<file path="src/rtl/uart_pkg.sv">
// Shared types and constants for the UART baud-rate generator.
// Optional tick outputs are controlled by the BAUD_TICK_EN macro.
package uart_pkg;

    localparam int PRESCALE_W = 8;

    typedef logic [PRESCALE_W-1:0] prescale_t;

    localparam prescale_t DEFAULT_PRESCALE = prescale_t'(16);

    // Counter width able to hold values 0..n-1 (at least one bit).
    function automatic int cnt_width(input int n);
        return (n > 2) ? $clog2(n) : 1;
    endfunction

endpackage

</file>
<file path="src/rtl/uart_baud_rate_generator_if.sv">
// Signal bundle between the baud-rate generator and its UART consumers.
// rx_tick/tx_tick exist only when BAUD_TICK_EN is defined.
interface uart_baud_rate_generator_if #(
    parameter int PRESCALE_W = uart_pkg::PRESCALE_W
);

    logic [PRESCALE_W-1:0] prescale;
    logic                  tx_clk;
    logic                  rx_clk;
`ifdef BAUD_TICK_EN
    logic                  rx_tick;
    logic                  tx_tick;

    modport master (output prescale, input tx_clk, input rx_clk, input rx_tick, input tx_tick);
    modport slave  (input prescale, output tx_clk, output rx_clk, output rx_tick, output tx_tick);
`else
    modport master (output prescale, input tx_clk, input rx_clk);
    modport slave  (input prescale, output tx_clk, output rx_clk);
`endif

endinterface

</file>
<file path="src/rtl/uart_clk_div.sv">
// Fixed divide-by-N square-wave generator: high for floor(N/2) cycles, low for
// the rest, plus the look-ahead level and a wrap flag for cascaded stages.
module uart_clk_div
    import uart_pkg::*;
#(
    parameter int N = 2,
    parameter int W = cnt_width(N)
) (
    input  logic clk,
    input  logic rst,
    output logic div_clk,
    output logic div_clk_nxt,
    output logic wrap
);

    localparam logic [W-1:0] LAST = W'(N - 1);
    localparam logic [W-1:0] HALF = W'(N / 2);

    logic [W-1:0] cnt;
    logic [W-1:0] cnt_nxt;

    always_comb begin
        cnt_nxt     = (cnt == LAST) ? '0 : cnt + W'(1);
        wrap        = (cnt_nxt == '0);
        div_clk_nxt = (cnt_nxt < HALF);
    end

    // Reset to the last count so the first edge after release wraps and rises.
    always_ff @(posedge clk or negedge rst) begin
        if (!rst) begin
            cnt     <= LAST;
            div_clk <= 1'b0;
        end else begin
            cnt     <= cnt_nxt;
            div_clk <= div_clk_nxt;
        end
    end

endmodule

</file>
<file path="src/rtl/uart_baud_rate_generator.sv">
// UART rx (oversampling) and tx (bit) clock generator; tx = rx / prescale.
// Define BAUD_TICK_EN to add single-cycle rising-edge ticks for both clocks.
module uart_baud_rate_generator
    import uart_pkg::*;
#(
    parameter int RX_DIV     = 2,
    parameter int PRESCALE_W = uart_pkg::PRESCALE_W
) (
    input  logic                           clk,
    input  logic                           rst,
    uart_baud_rate_generator_if.slave      bus
);

    logic rx_clk;
    logic rx_clk_nxt;
    logic rx_wrap;

    uart_clk_div #(
        .N (RX_DIV)
    ) u_rx_div (
        .clk         (clk),
        .rst         (rst),
        .div_clk     (rx_clk),
        .div_clk_nxt (rx_clk_nxt),
        .wrap        (rx_wrap)
    );

    logic [PRESCALE_W-1:0] prescale;
    logic [PRESCALE_W-1:0] p_act;
    logic [PRESCALE_W-1:0] p_act_nxt;
    logic [PRESCALE_W-1:0] tx_cnt;
    logic [PRESCALE_W-1:0] tx_cnt_nxt;
    logic                  tx_clk;
    logic                  tx_clk_nxt;

    assign prescale = bus.prescale;

    // prescale is only taken at a tx period boundary (or while idle at 0),
    // so a mid-period change never shortens or glitches the current period.
    always_comb begin
        p_act_nxt  = p_act;
        tx_cnt_nxt = tx_cnt;
        if (rx_wrap) begin
            if ((p_act == '0) || (tx_cnt >= p_act - PRESCALE_W'(1))) begin
                p_act_nxt  = prescale;
                tx_cnt_nxt = '0;
            end else begin
                tx_cnt_nxt = tx_cnt + PRESCALE_W'(1);
            end
        end

        if (p_act_nxt == '0) begin
            tx_clk_nxt = 1'b0;
        end else if (p_act_nxt == PRESCALE_W'(1)) begin
            tx_clk_nxt = rx_clk_nxt;
        end else begin
            tx_clk_nxt = (tx_cnt_nxt < (p_act_nxt >> 1));
        end
    end

    always_ff @(posedge clk or negedge rst) begin
        if (!rst) begin
            p_act  <= '0;
            tx_cnt <= '0;
            tx_clk <= 1'b0;
        end else begin
            p_act  <= p_act_nxt;
            tx_cnt <= tx_cnt_nxt;
            tx_clk <= tx_clk_nxt;
        end
    end

    assign bus.rx_clk = rx_clk;
    assign bus.tx_clk = tx_clk;

`ifdef BAUD_TICK_EN
    logic rx_tick;
    logic tx_tick;

    always_ff @(posedge clk or negedge rst) begin
        if (!rst) begin
            rx_tick <= 1'b0;
            tx_tick <= 1'b0;
        end else begin
            rx_tick <= rx_clk_nxt & ~rx_clk;
            tx_tick <= tx_clk_nxt & ~tx_clk;
        end
    end

    assign bus.rx_tick = rx_tick;
    assign bus.tx_tick = tx_tick;
`endif

endmodule

</file>
<file path="src/flat_wrapper.sv">
// flat-port wrapper written by rule: the top's interface ports become plain ports
module uart_baud_rate_generator_flat import uart_pkg::*;
#(
    parameter int RX_DIV     = 2,
    parameter int PRESCALE_W = uart_pkg::PRESCALE_W
)
  (clk, rst, bus_prescale, bus_tx_clk, bus_rx_clk);
  uart_baud_rate_generator_if #(.PRESCALE_W(PRESCALE_W)) bus_i ();
  input  logic clk;
  input  logic rst;
  input wire logic [$bits(bus_i.prescale)-1:0] bus_prescale;
  output wire logic [$bits(bus_i.tx_clk)-1:0] bus_tx_clk;
  output wire logic [$bits(bus_i.rx_clk)-1:0] bus_rx_clk;
  assign bus_i.prescale = bus_prescale;
  assign bus_tx_clk = bus_i.tx_clk;
  assign bus_rx_clk = bus_i.rx_clk;
  uart_baud_rate_generator #(.RX_DIV(RX_DIV), .PRESCALE_W(PRESCALE_W)) u_core (.clk(clk), .rst(rst), .bus(bus_i));
endmodule
</file>
<file path="config.mk">
export PLATFORM = asap7
export DESIGN_NAME = uart_baud_rate_generator_flat
export DESIGN_NICKNAME = d
export VERILOG_FILES = /design/src/rtl/uart_pkg.sv /design/src/rtl/uart_baud_rate_generator_if.sv /design/src/rtl/uart_clk_div.sv /design/src/rtl/uart_baud_rate_generator.sv /design/src/flat_wrapper.sv
export SDC_FILE = /design/constraint.sdc
export NUM_CORES = 1
export LEC_CHECK = 0
export CAP_MARGIN = 5
export CELL_PAD_IN_SITES_DETAIL_PLACEMENT = 0
export CELL_PAD_IN_SITES_GLOBAL_PLACEMENT = 2
export CORE_ASPECT_RATIO = 0.6
export CORE_MARGIN = 1.5
export CORE_UTILIZATION = 29
export CORNER = TC
export DETAILED_ROUTE_END_ITERATION = 12
export DONT_BUFFER_PORTS = 1
export GPL_TIMING_DRIVEN = 0
export PLACE_DENSITY_LB_ADDON = 0.12
export SLEW_MARGIN = 30
export SYNTH_ARGS = -nofsm -noshare
export SYNTH_HDL_FRONTEND = slang
export SYNTH_HIERARCHICAL = 1
export SYNTH_MINIMUM_KEEP_SIZE = 0
export SYNTH_SLANG_ARGS = --single-unit
</file>
<file path="constraint.sdc">
# times in ps, capacitances in fF
create_clock -name clk -period 555 [get_ports clk]
set_input_delay 55.5 -clock clk [delete_from_list [all_inputs] [get_ports clk]]
set_output_delay 55.5 -clock clk [all_outputs]
set_load 2 [all_outputs]
</file>
## Yosys cells after proc, flatten, opt, wreduce, memory -nomap -nowiden

Index checks and enable logic that the tools add are counted.

- Bitwise logic cells: 0
- Reduce and logical (&&, ||, !) cells: 3
- Shift operators: 0
- $add $sub $neg: 3
- Order comparisons: 3
- Div/mod/pow operators: 0
- Multiply operators: 0
- Muxes and demuxes: 7
- Eq/ne operators: 1

Operator list:

| cell | number |
|---|---|
| 2-to-1 mux 8 bit | 4 |
| zero test 8 bit | 2 |
| adder 8 x 1 -> 8 bit (second input constant) | 1 |
| == test 8 x 1 -> 1 bit (second input constant) | 1 |
| >= comparator 8 bit | 1 |
| less-than comparator 8 x 7 -> 1 bit | 1 |
| subtractor 8 x 1 -> 8 bit (second input constant) | 1 |
| 2-to-1 mux 1 bit | 3 |
| adder 1 bit (second input constant) | 1 |
| logical OR 1 bit | 1 |
| less-than comparator 1 bit (second input constant) | 1 |

- Memory bits (read-only): 0
- Word-level logic and storage cells: 22
- Register bits: 19
- Bits of input ports: 10
- Memories: 0
- RAM bits: 0
- Latch bits: 0

## Depth between registers and ports, before layout

Gate-level depths: netlist of run 1.

- Depth in word-level cells: 8
- Gate-level depth with buffers: 15
- Depth with buffers taken out: 14

## Hierarchy

The synthesis of run 1 kept the hierarchy.

Modules (own cells, without submodules):

| module | instances | sequential area each (µm²) | cells each | area each (µm²) |
|---|---|---|---|---|
| uart_baud_rate_generator | 1 | 6.444 | 153 | 20.033 |
| uart_clk_div | 1 | 0.758 | 6 | 1.021 |

## Least setup slack after synthesis of run 1

OpenSTA, ideal clock, no wires.

- Kind: register -> register
- Start point: register u_core.p_act[1]
- End point: register u_core.tx_clk, in the netlist u_core/bus.tx_clk
- Buffers on the path: 2
- Data arrival time: 481.0 ps
- Library setup time: 19.6 ps
- Period minus slack after synthesis: 500.6 ps
- Setup slack: 54.4 ps
- Cell stages (with the launch flop): 16
- Data required time: 535.4 ps
- Cell sequence: DFFASRHQNx1 -> AND5x2 -> AND3x1 -> FAx1 -> INVx1 -> AND5x1 -> OR3x2 -> NOR2x1 -> OA21x2 -> OR2x2 -> BUFx6f -> OA211x2 -> BUFx3 -> MAJx3 -> AOI21x1 -> OA211x2

- Cells in the longest elaborated chain, start to end: 8

Ends and longest elaborated chain:

| what | RTL line | RTL |
|---|---|---|
| from (decl) | uart_baud_rate_generator.sv:29 | `logic [PRESCALE_W-1:0] p_act;` |
| from (signal assigned) | uart_baud_rate_generator.sv:67 | `p_act <= p_act_nxt;` |
| subtractor 8 x 1 -> 8 bit | uart_baud_rate_generator.sv:44 | `if ((p_act == '0) \|\| (tx_cnt >= p_act - PRESCALE_W'(1))) begin` |
| >= comparator 8 bit | uart_baud_rate_generator.sv:44 |  |
| logical OR 1 bit * | uart_baud_rate_generator.sv:44 |  |
| 2-to-1 mux 8 bit * | uart_baud_rate_generator.sv:44 |  |
| 2-to-1 mux 8 bit * | uart_baud_rate_generator.sv:43 | `if (rx_wrap) begin` |
| net u_core.tx_cnt_nxt[2] | uart_baud_rate_generator.sv:32 | `logic [PRESCALE_W-1:0] tx_cnt_nxt;` |
| less-than comparator 8 x 7 -> 1 bit * | uart_baud_rate_generator.sv:57 | `tx_clk_nxt = (tx_cnt_nxt < (p_act_nxt >> 1));` |
| 2-to-1 mux 1 bit * | uart_baud_rate_generator.sv:54 | `end else if (p_act_nxt == PRESCALE_W'(1)) begin` |
| 2-to-1 mux 1 bit * | uart_baud_rate_generator.sv:52 | `if (p_act_nxt == '0) begin` |
| net u_core.tx_clk_nxt | uart_baud_rate_generator.sv:34 | `logic tx_clk_nxt;` |
| to (signal assigned) | uart_baud_rate_generator.sv:69 | `tx_clk <= tx_clk_nxt;` |
| to (decl) | uart_baud_rate_generator.sv:33 | `logic tx_clk;` |

Mark *: on every way through the listed nets, which the timed path passes. The rest lies on a longest branch.

## Final worst setup path of run 1

- Start point: register u_core.p_act[2]
- End point: register u_core.tx_clk, in the netlist u_core/bus.tx_clk

- Cells in the longest elaborated chain, start to end: 8

Ends and longest elaborated chain:

| what | RTL line |
|---|---|
| subtractor 8 x 1 -> 8 bit | uart_baud_rate_generator.sv:44 |
| >= comparator 8 bit | uart_baud_rate_generator.sv:44 |
| logical OR 1 bit | uart_baud_rate_generator.sv:44 |
| 2-to-1 mux 8 bit | uart_baud_rate_generator.sv:44 |
| 2-to-1 mux 8 bit | uart_baud_rate_generator.sv:43 |
| less-than comparator 8 x 7 -> 1 bit or == test 8 x 1 -> 1 bit (tied branches) | uart_baud_rate_generator.sv:57, uart_baud_rate_generator.sv:54 |
| 2-to-1 mux 1 bit | uart_baud_rate_generator.sv:54 |
| 2-to-1 mux 1 bit * | uart_baud_rate_generator.sv:52 |
| net u_core.tx_clk_nxt | uart_baud_rate_generator.sv:34 |

Marks and branches as above.

==> impl_metrics.ini, run 1 <==
[sta]
max-slew-margin-rel_pct = 72.5
setup_violations = 0
drv_slew = 0
fin_worst_skew_ps = 2.79
fin_ws_ps = 20.9
rsz0062_at_grt = no
hold_violations = 0
setup_tns_ps = 0
whs_ps = 8.93
fmax_ghz = 1.87
worstMarginPinSlew_ps = 87.9
post-route-min-period_ps = 534
period_share_pct = 96.2

[synth]
ys_top_cells_by_area = DFFASRHQNx1 34%, OR3x1 6.2%, INVx1 4.8%, OA21x2 4.4%, OAI21x1 3.9%
synth-compound-area-share_pct = 22.0
synth_top_cell_by_area = DFFASRHQNx1
synthesis.area_um2 = 21.1
synth_comb_area_leader = simple AND/OR/NAND/NOR gates
syn-mean-instance-area_um2 = 0.132
yosys.area.top_type_share_pct = 34.2
synthFlopType = DFFASRHQNx1
synth_xor_area_share_pct = 4.57
yosysSeqAreaShare_pct = 34.2
synth_seq_cells = 19
ys_warn_count = 34
ys_types = 38
synth_fa_ha_area_share_pct = 2.98
synth-simple-area-share_pct = 24.8
netlist_instances = 159
async_reset_ff_share_pct = 100

[floorplan]
core_um2 = 68.1
dieArea_um2 = 134
die_y_um = 9.60
initial_core_util_pct = 30.9
ios = 12
row_count = 23
die_w_um = 14.0

[global_route]
grt_pass1_wl_um = 706
grt_max_degree = 20
gr-usage-all-layers_pct = 4.31
grt_pass1_vias = 1376
grt_overflow = 0

[power_and_ir_drop]
p_leak_uw = 0.0193
clkPwrFrac_pct = 37.6
p_int_uw = 44.8
p_sw_uw = 22.7
pwr-share-seq_pct = 43.8
swShare_pct = 33.6
ir_drop_mv = 1.18
power_density_nw_per_um2 = 2820
p_comb_share_pct = 18.6

[min_path]
hold_class = input port to asynchronous set/reset pin

[route]
wl_um = 457
route.detailed.drc = 0
viasPerCell = 6.51
dr.pass1.iters = 3
routedWlPerCell_um = 1.99
ant_nets = 0
vias = 1497
dr.first_iter.drc_count = 38

[worst_setup_path]
end_kind = flip-flop
cp.arrival_ps = 571
cp.required_ps = 592
crit_type = flip-flop to flip-flop
cpPeakStageDelay_ps = 77
worst-path-stages = 14
r2r_cells = 14
critical_path.slowest_cell = DFFASRHQNx1
crit_chain = AND5x2 -> AND3x1 -> FAx1 -> INVx1 -> AND5x1 -> OR3x2 -> NOR2x1 -> OA21x2 -> NOR2x1 -> BUFx6f -> OAI21x1 -> AND3x1 -> AO211x2 -> OA211x2
cp_max_fo = 10
cpLargestDelayFamily = simple AND/OR/NAND/NOR gates
critPathLaunchType = flip-flop
path_buf_inv = 2

[cts]
clock_latency_ps = 53
tritoncts = done
cts_buffer_depth = 2
cts_sinks = 19
clk_pin_slew_ps = 25
cts-resized-gates = 0
cts_root_buf = BUFx4
cts_buffers = 3
cts-htree-levels = 1

[cells_and_area]
layout_common_cells = 23 x INVx1, 19 x DFFASRHQNx1, 19 x TIEHIx1, 15 x OR3x1
drive_above_1_share_pct = 34.8
design_area_um2 = 23.9
diodes = 0
final_cells = 230
nNetsFinal = 196
area_growth_pct = 13.6
layout_commonest_cell = INVx1

[placement]
hpwl_um = 359
placed_area_um2 = 23.1
gp_congestion = 0.519
port_buffers = 0
place_ws_ps = 18.6
placed_cells = 222

[job]
max-cap-violations = 0

[status]
status = completed
[synthesized netlist by cell type, drive strengths merged, types with 2 or more instances]
cell       number
AO221           4
AND5            2
AND2            9
MAJ             3
AND3            8
OAI22           2
NAND2           5
NOR2            4
OR3            16
OR2             5
OA21            9
OAI21           7
TIEHI           2
AO21            8
XNOR2           5
OA211           5
BUF             9
INV            26
AND4            3
DFFASRHQN      19
AOI211          2
[cell type report]
cell class              count  area, um^2
repair buffers              4       0.394
clock buffers               3       0.306
inverters                  26        1.24
fillers                   351        44.1
plain buffers               9        1.09
well taps                  46        1.34
flip-flops and latches     19        7.20
tie cells                  19       0.831
multi-input cells         103        11.4
clock inverters             1      0.0875
[power by group through the flow]
stage	registers, uW	logic, uW	clock network, uW
after floorplan	30.5	9.84	0
after global placement	30.8	10.7	0
after detailed placement	30.8	10.7	0
after CTS	29.9	11.7	26.1
after global routing	29.7	13.3	27.2
final	29.6	12.6	25.4
[per-stage QoR]
stage / utilization (%) / power, uW
2_1_floorplan: - / 40.3
6_report: 35.1 / 67.6
3_3_place_gp: 34.0 / 41.5
3_5_place_dp: 34.0 / 41.5
5_1_grt: 35.1 / 70.2
4_1_cts: 34.7 / 67.7
[metal layers]
| metal | vias up | wire length [um] | track usage, % |
|---|---|---|---|
| M1 | 566 | - | - |
| M2 | 872 | 223 | 11.5 |
| M3 | 51 | 183 | 6.90 |
| M4 | 8 | 39 | 1.85 |
| M5 | 0 | 9 | 0.853 |
| M6 | 0 | 0 | 0 |
| M7 | - | 0 | 0 |
[state kept, by name, indices dropped and copies added, names as in the netlist]
signal	cells
u_core/tx_cnt	8
u_core/u_rx_div/cnt	1
u_core/p_act	8
u_core/bus.tx_clk	1
u_core/u_rx_div/div_clk	1
[what timing repair did]
| item | 4_1_cts | 5_1_grt |
|---|---|---|
| setup buffers | 0 | 3 |
| endpoints found under the hold margin | 19 | 0 |
| hold buffers | 1 | 0 |
| endpoints found under the setup margin | 0 | 1 |
[final timing paths]
| path | start | endpoint | slack (ps) |
|---|---|---|---|
| worst max-delay path | u_core/p_act[2]$_DFF_PN0_ | u_core/bus.tx_clk$_DFF_PN0_ | 21 |
| worst min-delay path | rst | u_core/p_act[3]$_DFF_PN0_ | 9 |
| worst max register to register | u_core/p_act[2]$_DFF_PN0_ | u_core/bus.tx_clk$_DFF_PN0_ | 21 |
| worst min register to register | u_core/u_rx_div/cnt$_DFF_PN1_ | u_core/u_rx_div/cnt$_DFF_PN1_ | 54 |
| max in group asynchronous | rst | u_core/u_rx_div/cnt$_DFF_PN1_ | 500 |
| min in group clk | bus_prescale[1] | u_core/p_act[1]$_DFF_PN0_ | 20 |
[cells by family after synthesis]
kind of cell | Yosys count
buffers and inverters | 35
flip-flops | 19
XOR/XNOR | 6
AO/OA/AOI/OAI | 39
other | 2
AND/OR/NAND/NOR | 54
adder cells (fa/ha/maj) | 4
Power figures use the tool's default switching activity.
==> run 2: changes to the inputs <==
--- a/config.mk
+++ b/config.mk
@@ -10,7 +10,7 @@
 export CELL_PAD_IN_SITES_GLOBAL_PLACEMENT = 2
 export CORE_ASPECT_RATIO = 0.6
 export CORE_MARGIN = 1.5
-export CORE_UTILIZATION = 29
+export CORE_UTILIZATION = 35
 export CORNER = TC
 export DETAILED_ROUTE_END_ITERATION = 12
 export DONT_BUFFER_PORTS = 1
==> impl_metrics.ini, run 2 (same netlist as run 1, synthesis figures left out) <==
[job]
max-cap-violations = 0

[route]
viasPerCell = 6.63
ant_nets = 0
wl_um = 441
dr.pass1.iters = 3
dr.first_iter.drc_count = 37
wl_m4_um = 42
wl_m2_um = 201
vias = 1505
wl_m3_um = 188
routedWlPerCell_um = 1.94
route.detailed.drc = 0

[cts]
clk_pin_slew_ps = 40
tritoncts = done
clock_latency_ps = 49
cts-htree-levels = 1
cts_buffers = 3
cts_buffer_depth = 2
cts_root_buf = BUFx2
cts_sinks = 19

[sta]
fin_ws_ps = 16.6
fin_worst_skew_ps = 4.25
drv_slew = 0
worstMarginPinSlew_ps = 87.3
whs_ps = 8.60
setup_tns_ps = 0
setup_violations = 0
fmax_ghz = 1.86
max-slew-margin-rel_pct = 72.7
post-route-min-period_ps = 538
rsz0062_at_grt = no
hold_violations = 0
period_share_pct = 97.0

[cells_and_area]
diodes = 0
design_area_um2 = 24.0
drive_above_1_share_pct = 36.2
top_regs = u_core/p_act: 8 flops, u_core/tx_cnt: 8 flops
area_growth_pct = 13.9
layout_common_cells = 23 x INVx1, 19 x DFFASRHQNx1, 19 x TIEHIx1, 15 x OR3x1
nNetsFinal = 197
layout_commonest_cell = INVx1

[global_route]
grt_max_degree = 20
grt_overflow = 0
grt_pass1_vias = 1416
gr-usage-all-layers_pct = 4.82
grt_pass1_wl_um = 690

[worst_setup_path]
end_kind = flip-flop
cp.required_ps = 589
cp.arrival_ps = 572
crit_type = flip-flop to flip-flop
critPathLaunchType = flip-flop
cp_max_fo = 10

[power_and_ir_drop]
power_density_nw_per_um2 = 2670
p_leak_uw = 0.0195
p_comb_share_pct = 20.2
ir_drop_mv = 1.06
power_uw = 64.1
p_sw_uw = 23.4
clkPwrFrac_pct = 33.9
swShare_pct = 36.5
p_int_uw = 40.6
pwr-share-seq_pct = 46.0

[placement]
hpwl_um = 341
placed_area_um2 = 23.0
place_ws_ps = 15.2
port_buffers = 0
gp_congestion = 0.528

[floorplan]
ios = 12
core_um2 = 56.6
die_y_um = 9.01
die_w_um = 13.0
row_count = 21
dieArea_um2 = 117
initial_core_util_pct = 37.2

[status]
status = completed

[min_path]
hold_class = input port to asynchronous set/reset pin
run 2: area by class of cell:
class	count	area (um^2)
Fill cell	311	32.7
Tie cell	19	0.831
Timing Repair Buffer	5	0.481
Clock buffer	3	0.219
Sequential cell	19	7.20
Clock inverter	1	0.0875
Inverter	26	1.24
Buffer	9	1.09
Multi-Input combinational cell	103	11.6
Tap cell	42	1.22
run 2: metal layers:
metal	share of wire, %	global-route usage, %
M2	46	12.3
M7	0	0
M4	9.5	2.16
M3	43	8.20
M5	2.0	1.02
M6	0	0
run 2: power by group through the flow:
stage | Sequential (uW) | Combinational, uW | Clock (uW)
final | 29.5 | 12.9 | 21.7
after global routing | 29.5 | 13.6 | 23.1
after CTS | 29.7 | 11.7 | 21.9
after detailed placement | 30.7 | 10.7 | 0
after global placement | 30.7 | 10.6 | 0
after floorplan | 30.5 | 9.84 | 0
run 2: per-stage QoR:
stage | utilization (%) | instances
2_1_floorplan | - | 176
3_3_place_gp | 40.6 | 218
3_5_place_dp | 40.6 | 218
4_1_cts | 41.3 | 223
5_1_grt | 42.3 | 227
6_report | 42.3 | 227
run 2: critical path: stages, from the launching register on:
cell and delay [ps]:
DFFASRHQNx1 66, BUFx6f 23, AND5x2 51, AND3x4 33
FAx1 50, INVx1 21, AND5x1 41, OR3x2 22
NOR2x1 12, OA21x2 25, OR2x2 27, BUFx6f 22
OA211x2 37, BUFx3 20, MAJx3 30, AOI21x1 12
OA211x2 28
run 2: worst paths after layout:
check	from	end	slack, ps	cells past startpoint
worst max register to register	u_core/p_act[1]$_DFF_PN0_	u_core/bus.tx_clk$_DFF_PN0_	17	16
worst min register to register	u_core/u_rx_div/cnt$_DFF_PN1_	u_core/u_rx_div/cnt$_DFF_PN1_	51	0
worst min-delay path	rst	u_core/p_act[3]$_DFF_PN0_	9	1
max in group asynchronous	rst	u_core/u_rx_div/cnt$_DFF_PN1_	499	1
worst max-delay path	u_core/p_act[1]$_DFF_PN0_	u_core/bus.tx_clk$_DFF_PN0_	17	16
min in group clk	bus_prescale[1]	u_core/p_act[1]$_DFF_PN0_	18	2
run 2: what timing repair did:
item / 4_1_cts / 5_1_grt
hold buffers: 1 / 0
endpoints found under the hold margin: 19 / 0
setup buffers: 0 / 4
gates resized for setup: 0 / 2
setup endpoints to repair: 0 / 1
==> run 3: changes to the inputs <==
--- a/config.mk
+++ b/config.mk
@@ -14,7 +14,6 @@
 export CORNER = TC
 export DETAILED_ROUTE_END_ITERATION = 12
 export DONT_BUFFER_PORTS = 1
-export GPL_TIMING_DRIVEN = 0
 export PLACE_DENSITY_LB_ADDON = 0.12
 export SLEW_MARGIN = 30
 export SYNTH_ARGS = -nofsm -noshare
==> impl_metrics.ini, run 3 (same netlist as run 1, synthesis figures left out) <==
[global_route]
gr-usage-all-layers_pct = 4.92
grt_pass1_wl_um = 711
grt_max_degree = 20
grt_pass1_vias = 1351
grt_overflow = 0

[floorplan]
ios = 12
initial_core_util_pct = 37.2
die_y_um = 9.01
row_count = 21
die_w_um = 13.0
core_um2 = 56.6
dieArea_um2 = 117

[cells_and_area]
regArea_um2 = 7.20
top_regs = u_core/p_act: 8 flops, u_core/tx_cnt: 8 flops
multi_input_area_um2 = 11.6
fin_util_pct = 40.8
layout_common_cells = 23 x INVx1, 19 x DFFASRHQNx1, 19 x TIEHIx1, 15 x OR3x1
area_growth_pct = 9.76
drive_above_1_share_pct = 34.1
nNetsFinal = 191
layout_commonest_cell = INVx1
diodes = 0
fill_cells = 275

[power_and_ir_drop]
pwr-share-seq_pct = 47.1
power_density_nw_per_um2 = 2700
power_uw = 62.4
clkPwrFrac_pct = 32.2
swShare_pct = 33.7
ir_drop_mv = 0.983
p_sw_uw = 21.0
p_leak_uw = 0.0173
p_int_uw = 41.3
p_comb_share_pct = 20.7

[sta]
hold_violations = 0
drv_slew = 0
setup_tns_ps = 0
rsz0062_at_grt = no
post-route-min-period_ps = 533
max-slew-margin-rel_pct = 72.2
fmax_ghz = 1.88
period_share_pct = 96.0
worstMarginPinSlew_ps = 88.9
setup_violations = 0
fin_ws_ps = 22.5
fin_worst_skew_ps = 4.36

[worst_setup_path]
critPathLaunchType = flip-flop
cp.arrival_ps = 577
cp_max_fo = 11
cp.required_ps = 599
end_kind = flip-flop
r2r-start = u_core/p_act[1]$_DFF_PN0_
critPathLaunch = u_core/p_act[1]$_DFF_PN0_
crit_type = flip-flop to flip-flop

[status]
status = completed

[cts]
cts-htree-levels = 1
cts_root_buf = BUFx2
clk_pin_slew_ps = 32
cts_sinks = 19
tritoncts = done
cts_buffer_depth = 2
cts_buffers = 3
clock_latency_ps = 47

[route]
ant_nets = 0
wl_m4_um = 38
route.detailed.drc = 0
viasPerCell = 6.84
wl_um = 449
vias = 1511
dr.pass1.iters = 2
dr.first_iter.drc_count = 39
routedWlPerCell_um = 2.03
wl_m2_um = 215
wl_m3_um = 188

[placement]
place_ws_ps = 15.7
hpwl_um = 358
gp_congestion = 0.526
port_buffers = 0

[job]
max-cap-violations = 0

[min_path]
hold_class = input port to asynchronous set/reset pin
run 3: cell types whose count changed in the layout (fill, tap and decap cells not counted):
cell / previous run / this run
AND3x4: 1 / 0
BUFx6f: 5 / 0
BUFx8: 1 / 0
NAND2x2: 0 / 1
BUFx3: 6 / 7
INVx4: 2 / 1
AND3x1: 7 / 8
OR2x6: 0 / 1
NAND2x1: 5 / 4
OR2x2: 4 / 3
run 3: power groups by stage:
stage	logic (uW)	clock network [uW]	registers (uW)
6_report	12.9	20.1	29.4
5_1_grt	13.7	21.7	29.4
4_1_cts	12.5	20.6	29.5
3_5_place_dp	11.5	0	30.4
3_3_place_gp	11.6	0	30.4
2_1_floorplan	9.84	0	30.5
run 3: final timing paths:
path / end / slack [ps] / cells past startpoint
worst max register to register: u_core/bus.tx_clk$_DFF_PN0_ / 22 / 15
worst min-delay path: u_core/p_act[1]$_DFF_PN0_ / 14 / 1
min in group clk: u_core/p_act[1]$_DFF_PN0_ / 25 / 2
worst max-delay path: u_core/bus.tx_clk$_DFF_PN0_ / 22 / 15
max in group asynchronous: u_core/u_rx_div/cnt$_DFF_PN1_ / 494 / 1
worst min register to register: u_core/u_rx_div/cnt$_DFF_PN1_ / 52 / 0
run 3: per-stage QoR:
step | hold slack [ps] | cell area (um^2) | std cells
global route | 13.8 | 23.1 | 221
finish | 13.9 | 23.1 | 221
detailed placement | 31.9 | 22.5 | 215
floorplan | 28.8 | 21.8 | 176
CTS | 14.2 | 22.8 | 220
global placement | 32.0 | 22.5 | 215
run 3: timing repair:
item                                    CTS  global route
endpoints found under the setup margin    0             1
hold buffers                              1             0
setup buffers                             0             1
resized for setup                         0             3
hold endpoints to repair                 19             0
run 3: critical path, stage by stage, from the launching register on:
cell and delay, ps:
DFFASRHQNx1 77, AND5x2 49, AND3x1 34, FAx1 57, INVx1 21, AND5x1 41, OR3x2 22, NOR2x1 11
OA21x2 22, BUFx3 29, OR3x1 35, OAI21x1 15, INVx4 12, AO221x1 35, AO221x1 32, OA211x2 35
run 3: routing by layer:
metal	global-route usage (%)	part of all wire (%)
M7	0	0
M6	0	0
M5	0.805	1.3
M4	1.89	8.5
M3	7.98	42
M2	13.5	48
run 3: final cells by class:
type	instances	share of cell area, %
clock buffer	4	1.26
inverter	26	5.36
multi-input combinational	103	50.3
sequential	19	31.2
tap	42	5.30
tie	19	3.60
timing repair buffer	8	2.97
